--- src/rtl/fifo_pkg.sv ---
// ============================================================================
// Module   : fifo_pkg
// Brief    : Shared helpers for the parameterised synchronous FIFO: ceiling
//            log2 and a parameter-legality predicate.
// Revision : 1.0 - initial release
// ============================================================================
`default_nettype none

package fifo_pkg;

  // Ceiling log2; returns at least 1 so a 2-entry FIFO still gets a 1-bit pointer.
  function automatic int fifo_clog2(input int value);
    int result;
    int v;
    result = 0;
    v      = value - 1;
    while (v > 0) begin
      result = result + 1;
      v      = v >> 1;
    end
    if (result < 1) begin
      result = 1;
    end
    return result;
  endfunction

  function automatic bit fifo_is_pow2(input int value);
    return (value > 0) && ((value & (value - 1)) == 0);
  endfunction

  function automatic bit fifo_params_ok(
    input int data_width,
    input int depth,
    input int ae_level,
    input int af_level
  );
    return (data_width >= 1) &&
           (depth >= 2) &&
           fifo_is_pow2(depth) &&
           (ae_level >= 0) &&
           (ae_level < af_level) &&
           (af_level <= depth);
  endfunction

endpackage : fifo_pkg

`default_nettype wire

--- src/rtl/fifo_mem.sv ---
// ============================================================================
// Module   : fifo_mem
// Brief    : DEPTH x DATA_WIDTH storage, one synchronous write port and one
//            asynchronous read port. Contents are never reset.
// Revision : 1.0 - initial release
// ============================================================================
`default_nettype none

module fifo_mem
  import fifo_pkg::*;
#(
  parameter int DATA_WIDTH = 8,
  parameter int DEPTH      = 16
) (
  input  logic                           clk,
  input  logic                           i_we,
  input  logic [fifo_clog2(DEPTH)-1:0]   i_waddr,
  input  logic [DATA_WIDTH-1:0]          i_wdata,
  input  logic [fifo_clog2(DEPTH)-1:0]   i_raddr,
  output logic [DATA_WIDTH-1:0]          o_rdata
);

  logic [DATA_WIDTH-1:0] r_mem [DEPTH];

  always_ff @(posedge clk) begin
    if (i_we) begin
      r_mem[i_waddr] <= i_wdata;
    end
  end

  assign o_rdata = r_mem[i_raddr];

endmodule : fifo_mem

`default_nettype wire

--- src/rtl/param_sync_fifo.sv ---
// ============================================================================
// Module   : param_sync_fifo
// Brief    : Single-clock FIFO with registered status flags, sticky error
//            flags and a selectable standard / first-word-fall-through read.
// Revision : 1.0 - initial release
// ============================================================================
`default_nettype none

module param_sync_fifo
  import fifo_pkg::*;
#(
  parameter int DATA_WIDTH = 8,
  parameter int DEPTH      = 16,
  parameter int AF_LEVEL   = DEPTH - 2,
  parameter int AE_LEVEL   = 2,
  parameter int FWFT       = 0
) (
  input  logic                         clk,
  input  logic                         rst,
  input  logic                         wr_en,
  input  logic [DATA_WIDTH-1:0]        din,
  input  logic                         rd_en,
  output logic [DATA_WIDTH-1:0]        dout,
  output logic                         dout_valid,
  output logic                         full,
  output logic                         empty,
  output logic                         almost_full,
  output logic                         almost_empty,
  output logic [fifo_clog2(DEPTH):0]   count,
  output logic                         overflow,
  output logic                         underflow
);

  localparam int AW = fifo_clog2(DEPTH);
  localparam int CW = AW + 1;

  localparam logic [CW-1:0] c_full_cnt = CW'(DEPTH);
  localparam logic [CW-1:0] c_af_lvl   = CW'(AF_LEVEL);
  localparam logic [CW-1:0] c_ae_lvl   = CW'(AE_LEVEL);

  if (!fifo_params_ok(DATA_WIDTH, DEPTH, AE_LEVEL, AF_LEVEL)) begin : g_param_check
    $error("param_sync_fifo: illegal DATA_WIDTH/DEPTH/AE_LEVEL/AF_LEVEL combination");
  end

  logic [AW-1:0]         r_wr_ptr;
  logic [AW-1:0]         r_rd_ptr;
  logic [CW-1:0]         r_count;
  logic                  r_full;
  logic                  r_empty;
  logic                  r_af;
  logic                  r_ae;
  logic                  r_ovf;
  logic                  r_unf;

  logic                  w_wr_acc;
  logic                  w_rd_acc;
  logic [CW-1:0]         w_count_nxt;
  logic [DATA_WIDTH-1:0] w_rdata;

  // Reset wins over both requests, so neither side may touch memory or pointers.
  assign w_wr_acc = wr_en && !r_full  && !rst;
  assign w_rd_acc = rd_en && !r_empty && !rst;

  always_comb begin
    w_count_nxt = r_count;
    case ({w_wr_acc, w_rd_acc})
      2'b10:   w_count_nxt = r_count + 1'b1;
      2'b01:   w_count_nxt = r_count - 1'b1;
      default: w_count_nxt = r_count;
    endcase
  end

  always_ff @(posedge clk) begin
    if (rst) begin
      r_wr_ptr <= '0;
      r_rd_ptr <= '0;
      r_count  <= '0;
      r_full   <= 1'b0;
      r_empty  <= 1'b1;
      r_af     <= 1'b0;
      r_ae     <= 1'b1;
      r_ovf    <= 1'b0;
      r_unf    <= 1'b0;
    end else begin
      if (w_wr_acc) begin
        r_wr_ptr <= r_wr_ptr + 1'b1;
      end
      if (w_rd_acc) begin
        r_rd_ptr <= r_rd_ptr + 1'b1;
      end
      r_count <= w_count_nxt;
      // Flags come from the next count so they line up with r_count every cycle.
      r_full  <= (w_count_nxt == c_full_cnt);
      r_empty <= (w_count_nxt == '0);
      r_af    <= (w_count_nxt >= c_af_lvl);
      r_ae    <= (w_count_nxt <= c_ae_lvl);
      if (wr_en && r_full) begin
        r_ovf <= 1'b1;
      end
      if (rd_en && r_empty) begin
        r_unf <= 1'b1;
      end
    end
  end

  fifo_mem #(
    .DATA_WIDTH (DATA_WIDTH),
    .DEPTH      (DEPTH)
  ) u_mem (
    .clk     (clk),
    .i_we    (w_wr_acc),
    .i_waddr (r_wr_ptr),
    .i_wdata (din),
    .i_raddr (r_rd_ptr),
    .o_rdata (w_rdata)
  );

  if (FWFT != 0) begin : g_fwft
    // Head word is shown combinationally; forced to zero while empty.
    assign dout       = r_empty ? '0 : w_rdata;
    assign dout_valid = !r_empty;
  end else begin : g_std
    logic [DATA_WIDTH-1:0] r_dout;
    logic                  r_dout_valid;

    always_ff @(posedge clk) begin
      if (rst) begin
        r_dout       <= '0;
        r_dout_valid <= 1'b0;
      end else begin
        r_dout_valid <= w_rd_acc;
        if (w_rd_acc) begin
          r_dout <= w_rdata;
        end
      end
    end

    assign dout       = r_dout;
    assign dout_valid = r_dout_valid;
  end

  assign full         = r_full;
  assign empty        = r_empty;
  assign almost_full  = r_af;
  assign almost_empty = r_ae;
  assign count        = r_count;
  assign overflow     = r_ovf;
  assign underflow    = r_unf;

endmodule : param_sync_fifo

`default_nettype wire

--- config.mk ---
export PLATFORM = asap7
export DESIGN_NAME = param_sync_fifo
export DESIGN_NICKNAME = d
export VERILOG_FILES = /design/src/rtl/fifo_pkg.sv /design/src/rtl/fifo_mem.sv /design/src/rtl/param_sync_fifo.sv
export SDC_FILE = /design/constraint.sdc
export NUM_CORES = 1
export LEC_CHECK = 0
export ABC_AREA = 1
export BUFFER_PORTS_ARGS = -buffer_cell BUFx3_ASAP7_75t_R
export CORE_MARGIN = 1.2
export CORE_UTILIZATION = 53
export CORNER = WC
export CTS_CLUSTER_SIZE = 40
export DETAILED_ROUTE_END_ITERATION = 7
export MAX_ROUTING_LAYER = M5
export PLACE_DENSITY = 0.81
export SLEW_MARGIN = 30
export SYNTH_ARGS = -nofsm -noshare
export SYNTH_HDL_FRONTEND = slang
export SYNTH_SLANG_ARGS = --single-unit
--- constraint.sdc ---
# times in ps, capacitances in fF
create_clock -name clk -period 1510 [get_ports clk]
set_input_delay 302 -clock clk [delete_from_list [all_inputs] [get_ports clk]]
set_output_delay 302 -clock clk [all_outputs]
set_load 5 [all_outputs]
==> impl_results.md, run 1 <==
- Vias in the first global route: 6,466
- Iter 0 DRT Violations: around 180
- Worst-path clk slew: 24 ps
- R2r endpoint: almost_full
- CP required: 1603 ps
- Initial Utilization: 54.2%
- Outcome: finished clean
- TritonRoute pass-1 iters: 4
- Longest Clk Path Bufs: 2
- Area delta synth->final: 9.98%
- Max Clk Rate: 1.41 GHz
- Most used cell, CP: NAND2x2
- Leakage power: 1630 nW
- Routed len/inst: 1.94 µm
- CTS tree: built
- Max-slew headroom: between 30 and 40%
- Setup TNS: 0 ps
- Clock Sinks: 156
- Sw Ratio: 25.6%
- Final nets: about 940
- GRT overflow: 0
- Skew-Pair Late Insertion Delay: 125 ps
- Crit path to: almost_full
- Post-CTS resize count: 0
- Clock network power share: 37.6%
- Internal Power: 0.194 mW
- M4 WL: between 150 and 200 µm
- Die area: 279 µm²
- #FFs+latches synth: 156
- Hold-fix buffers, CTS: 0
- Detailed-route DRC error count: 0
- H-tree depth: 4
- Worst Hold Class: reg -> reg
- Post-DP HPWL: 1360 µm
- Power Density: 2200 nW/µm²
- RSZ-0062 raised after global routing: no
- Post-CTS setup buffers: 0
- Die span in x: ~17 µm
- PnR worst setup slack: about 800 ps
- Ys Warns: 1
- I/O pin cnt: 32
- WHS Path Cells: 2
- WL M3: 990 µm
- GRT Util Overall: 11.5%
- Worst R2R Start: empty
- P_sw: 0.0672 mW
- Net Count, Synth: 913
- First-pass GRT wire length: 3200 µm
- Register area share after synthesis: 42.0%
- Pre-CTS WS: 683 ps
- Buffers on Ports: 31
- Worst Clk Skew: 9.01 ps
- Flop pwr share: 45.6%
- WL final: 2020 µm
- Reg2reg setup slack: between 800 and 900 ps
- CP max FO: 10
- Clock root buffer: BUFx4
- TritonCTS Buffers: 17
- GPL Wtd Cong: 0.611
- Crit share post-route: 46.9%
- Slowest cell on crit path: AO32x1
- WP buf/inv: 4
- Startpoint types: input port
- Cell family with most CP delay: simple AND/OR/NAND/NOR gates
- Routed Antenna Nets: 0
- Synthesized area: 108 µm²
- Arrival @ worst endpoint: 802 ps
- Worst Setup End Kind: register
- Via density per instance: 6.95
- Max Cap Viol: 0
- Crit-path cells: BUFx3 -> NAND2x2 -> NOR2x2 -> NAND2x2 -> INVx2 -> FAx1 -> INVx1 -> AO32x1 -> INVx1 -> AOI21x1 -> AOI21x1 -> NAND2x2 -> NAND2x2
- Min cycle time layout: slightly above 700 ps
- Core Region: 200 µm²
- Synthesized area per cell: 0.120 µm²
- Final Hold Viols: 0
- Worst-Margin Slew: about 210 ps
- CP peak stage delay: about 56 ps
- Largest net degree at the start of global routing: 36
- Library cells used by synthesis: 25
- Power share of the combinational group: 16.9%
- Design Power: between 0.2 and 0.3 mW
- Cell row count: 52
- Setup violators final: 0
- Die Span Y: ~17 µm
- Fin util: 59.6%
- CP startpoint: rd_en
- Share of cells above drive strength 1: 22.3%
- Via count: 7,231
- VDD IR-drop max: slightly above 0.9 mV
- Antenna Cells: 0
- Pins over their slew limit: 0
- M2 Routed Length: 837 µm
- Post-Synthesis Cells: 900
- CP Class: in -> reg
- Critical Path Stages: 13
- Worst reg-to-reg path cell count: 12
[placed cells by master, fill, tap and decap left out]
cell,count
AO21x1,180
DFFHQNx1,155
NOR2x1,136
INVx1,131
OA21x2,61
BUFx3,51
AOI21x1,29
OR3x1,26
NAND2x1,22
AND2x2,20
BUFx10,20
AND3x1,16
OAI21x1,14
BUFx4f,12
NAND2x2,8
AO221x1,8
BUFx6f,6
BUFx2,6
INVx2,5
OA211x2,5
NAND3x1,5
NOR2x2,3
INVx5,3
XOR2x1,2
AOI22x1,2
INVx3,2
BUFx24,2
XOR2x2,1
AO32x1,1
FAx1,1
BUFx4,1
INVx6,1
CKINVDCx6p67,1
DFFHQNx2,1
[synth_stat cells]
master	count	area, µm²
BUFx2	44	3.21
NAND2x2	8	1.17
BUFx8	1	0.175
XOR2x1	2	0.350
FAx1	1	0.204
INVx1	132	5.77
OR3x1	26	2.27
NAND2x1	22	1.92
OA211x2	5	0.583
AOI21x1	29	3.38
AND2x2	20	1.75
NAND3x1	5	0.802
AOI22x1	2	0.292
NOR2x2	3	0.437
XOR2x2	1	0.160
OAI21x1	14	1.63
NOR2x1	136	11.9
BUFx3	23	2.01
AO32x1	1	0.117
AO221x1	8	1.17
AO21x1	180	15.7
OA21x2	61	6.23
AND3x1	16	1.40
DFFHQNx1	156	45.5
INVx2	4	0.233
[routing by layer]
metal,share of wire [%],global-route usage (%),vias up
M5,1.6,1.88,0
M3,49,17.7,348
M7,0,-,-
M1,-,-,2922
M4,7.8,1.99,37
M6,0,-,0
M2,41,21.5,3924
[cell families after synthesis]
family          synth area share (%)
compound gates                  26.9
xor+xnor                       0.471
fa+ha+maj                      0.188
buf+inv                         10.5
flops                           42.0
simple gates                    20.0
[state kept, by name, indices dropped and copies added (netlist names)]
name          cells
almost_full       1
r_rd_ptr          4
dout              8
overflow          1
full              1
dout_valid        1
almost_empty      1
underflow         1
empty             1
u_mem.r_mem     128
count             5
r_wr_ptr          4
[through the flow]
step           cells  area, µm²  hold slack (ps)
2_1_floorplan    900        108             94.0
3_3_place_gp     974        109             96.3
3_5_place_dp     983        110             96.2
4_1_cts         1015        116             97.1
5_1_grt         1041        119             98.3
6_report        1041        119             96.8
[tightest hold or removal path: cells and delay by family (launching register included)]
kind                   cells  cell delay, ps
flip-flops                 1              72
AO/OA/AOI/OAI              1              31
buffers and inverters      1              15
[how the worst min path moves through the flow]
stage | startpoint | end
4_1_cts | u_mem.r_mem[7][0] | u_mem.r_mem[7][0]
3_5_place_dp | u_mem.r_mem[7][0] | u_mem.r_mem[7][0]
3_3_place_gp | u_mem.r_mem[11][2] | u_mem.r_mem[11][2]
6_report | u_mem.r_mem[11][1] | u_mem.r_mem[11][1]
2_1_floorplan | u_mem.r_mem[12][5] | u_mem.r_mem[12][5]
5_1_grt | u_mem.r_mem[10][7] | u_mem.r_mem[10][7]
[power by group through the flow]
stage                     Sequential [mW]  Combinational (mW)  Clock [mW]
after global placement              0.123              0.0428           0
after detailed placement            0.123              0.0435           0
final                               0.120              0.0442      0.0986
after global routing                0.120              0.0463       0.102
after floorplan                     0.121              0.0383           0
after CTS                           0.120              0.0437      0.0988
[area by class of cell]
| cell class | count | area, µm² |
|---|---|---|
| Timing Repair Buffer | 73 | 6.94 |
| Clock buffer | 25 | 5.29 |
| Inverter | 136 | 6.02 |
| Multi-Input combinational cell | 540 | 51.5 |
| Sequential cell | 156 | 45.5 |
| Fill cell | 985 | 80.9 |
| Clock inverter | 7 | 0.919 |
| Tap cell | 104 | 3.03 |
No activity file was read; power rests on OpenSTA's default activity.
==> inputs of run 2 (changes only) <==
--- a/config.mk
+++ b/config.mk
@@ -5,7 +5,7 @@
 export SDC_FILE = /design/constraint.sdc
 export NUM_CORES = 1
 export LEC_CHECK = 0
-export ABC_AREA = 1
+export ABC_AREA = 0
 export BUFFER_PORTS_ARGS = -buffer_cell BUFx3_ASAP7_75t_R
 export CORE_MARGIN = 1.2
 export CORE_UTILIZATION = 53
==> constraint.sdc (replaced) <==
# times in ps, capacitances in fF
create_clock -name clk -period 653 [get_ports clk]
set_input_delay 130.6 -clock clk [delete_from_list [all_inputs] [get_ports clk]]
set_output_delay 130.6 -clock clk [all_outputs]
set_load 5 [all_outputs]
==> run 2 against run 1 <==
Non-clock buffer count is 17 lower. Clock-buffer cell count stayed put. Highest routed layer unchanged. Design area is 3.8% lower. Sequential cell count stayed put. Synthesized area is 1.1% lower. Sequential power is 140% higher. Critical path type is now reg -> reg. Cell count is 6.4% lower.
==> impl_results.md, run 2 <==
- Share of the synthesized area in the top cell type: 42.4%
- CP Class: reg -> reg
- GPL Wtd Cong: 0.616
- Iter 0 DRT Violations: 203
- Most frequent cell after synthesis: DFFHQNx1
- Asr flop ratio synth: 0%
- Register area share after synthesis: 42.4%
- Post-synth top area cell: DFFHQNx1
- Synthesized area per cell: about 0.13 µm²
- Synth Flop Type: DFFHQNx1
- WP buf/inv: 1
- Final nets: 873
- Worst reg-to-reg path cell count: 8
- GRT Util Overall: 11.4%
- RSZ-0062 raised after global routing: no
- Initial Utilization: 54.0%
- Cell row count: 52
- Largest cells by area after synthesis: DFFHQNx1 (42%), NAND2x1 (9.9%), AO21x1 (7.1%)
- Leakage power: 1430 nW
- WL final: between 1500 and 2000 µm
- Core Region: 199 µm²
- VDD IR-drop max: roughly 1.9 mV
- Die span in x: between 15 and 20 µm
- Worst-path clk slew: 23 ps
- Outcome: finished clean
- Worst Clk Skew: ~8 ps
- Worst Hold Class: in -> reg
- Multi-input gate area in the final layout: ~52 µm²
- Worst R2R Start: empty
- Placed inst area: 109 µm²
- Post-CTS setup buffers: 0
- M2 Routed Length: 802 µm
- Antenna Cells: 0
- Share of cells above drive strength 1: 28.9%
- Library cells used by synthesis: 39
- Die Span Y: 16.6 µm
- Via count: 7,046
- Most common cell after layout, fill and taps aside: DFFHQNx1
- Arrival @ worst endpoint: between 500 and 600 ps
- Slowest cell on crit path: DFFHQNx1
- Area delta synth->final: 6.96%
- Hold EP: empty
- GRT overflow: 0
- Routed Antenna Nets: 0
- Post-DP HPWL: around 1300 µm
- Synthesized area: 107 µm²
- WL M3: about 950 µm
- Min cycle time layout: 486 ps
- TritonCTS Buffers: 17
- Clock Sinks: 156
- Via density per instance: 7.23
- Fill cells: 974
- Post-route cell area: 115 µm²
- Post-CTS resize count: 0
- M4 WL: between 200 and 250 µm
- Final Hold Viols: 0
- HP Start: rst
- Most flop-heavy register: u_mem.r_mem
- WHS Path Cells: 2
- Longest Clk Path Bufs: 2
- Startpoint types: register
- CP required: 761 ps
- CP max FO: 7
- Hold-fix buffers, CTS: 0
- Die area: around 280 µm²
- Power Density: 5050 nW/µm²
- Largest net degree at the start of global routing: 42
- Cell family with most CP delay: simple AND/OR/NAND/NOR gates
- Routed len/inst: 2.05 µm
- Max Cap Viol: 0
- Top cells by count, synth: DFFHQNx1 (156), NAND2x1 (121), INVx1 (94)
- TritonRoute pass-1 iters: 4
- Worst-Margin Slew: 209 ps
- Skew-Pair Late Insertion Delay: 126 ps
- Crit-path cells: AND2x2 -> AND3x1 -> FAx1 -> INVx1 -> OR4x1 -> AOI21x1 -> OA211x2 -> AND4x1
- Pins over their slew limit: 0
- Post-Synthesis Cells: 848
- Max-slew headroom: 34.7%
- Max Clk Rate: 2.06 GHz
- Largest register FFs: 128
- Reg2reg setup slack: 167 ps
- Setup TNS: 0 ps
- Most frequent cells in the layout: DFFHQNx1 (154), NAND2x1 (121), INVx1 (94), AO21x1 (87), NOR2x1 (79)
- Vias in the first global route: 6,160
- Buffers on Ports: 31
- Detailed-route DRC error count: 0
- Register Area: 45.5 µm²
- Crit share post-route: between 70% and 80%
- CTS tree: built
- R2r endpoint: full
- Setup violators final: 0
- I/O pin cnt: 32
- Worst Setup End Kind: register
- #FFs+latches synth: between 150 and 200
- First-pass GRT wire length: 3130 µm
- Ys Warns: 1
- Net Count, Synth: 861
- H-tree depth: 4
- CP peak stage delay: 93 ps
- Clock root buffer: BUFx4
## run 2: cell count changes after synthesis, moves of 12 or more
cell,previous run,this run
AO21x1,180,87
AOI21x1,29,1
INVx1,132,94
NAND2x1,22,121
NOR2x1,136,79
OA211x2,5,64
OAI21x1,14,2
## run 2: worst reg2reg max path: cells and delay by family, from the launching register on
family / cells / stage delay, ps
and+or+nand+nor: 4 / 209
AOI/OAI and AO/OA: 2 / 82
buffers and inverters: 1 / 26
DFF: 1 / 93
adders and majority gates: 1 / 60
## run 2: power breakdown
| part | leakage [nW] | switching [mW] | internal [mW] |
|---|---|---|---|
| combinational | 836 | 0.0450 | 0.0566 |
| sequential | 492 | 0.0184 | 0.264 |
| clock | 97.5 | 0.0803 | 0.114 |
| total | 1430 | 0.144 | 0.434 |
## run 2: cell type report
type                    count  share of cell area, %
multi-input cells         533                   45.3
clock buffers              25                   3.99
well taps                 104                   2.64
inverters                  96                   3.70
clock inverters             4                  0.292
repair buffers             56                   4.36
flip-flops and latches    156                   39.7
## run 2: metal layers
metal	vias up	part of all wire, %	track usage (%)
M3	398	48	16.9
M7	-	0	-
M6	0	0	-
M2	3788	40	21.5
M1	2831	-	-
M4	29	11	2.66
M5	0	1.4	1.75
## run 2: how the worst max path moves through the flow
stage               startpoint           to  slack, ps  cells after the start
global placement           rst         full         97                      9
detailed placement         rst         full         91                      9
finish                   empty         full        167                      8
CTS                      empty         full        171                      8
floorplan                  rst  almost_full         94                     10
global route             empty         full        154                      8
## run 2: per-stage QoR
| stage | setup WS, ps | util (%) | hold slack [ps] | power (mW) | cells |
|---|---|---|---|---|---|
| after floorplan | 93.7 | - | 94.2 | 0.377 | 848 |
| after global placement | 96.8 | 54.9 | 96.0 | 0.390 | 937 |
| after detailed placement | 90.7 | 55.0 | 96.3 | 0.391 | 941 |
| after CTS | 171 | 57.5 | 47.8 | 0.580 | 970 |
| after global routing | 154 | 57.8 | 45.0 | 0.593 | 974 |
| final | 167 | 57.8 | 51.2 | 0.579 | 974 |
## run 2: cell families (layout without fill, tap and decap cells)
family                   Yosys count  after routing  synth area share, %
XOR/XNOR                           8              8                 1.20
adder cells (fa/ha/maj)            1              1                0.190
flip-flops                       156            156                 42.4
AND/OR/NAND/NOR                  306            306                 25.9
AO/OA/AOI/OAI                    218            218                 21.2
buffers and inverters            159            181                 9.11
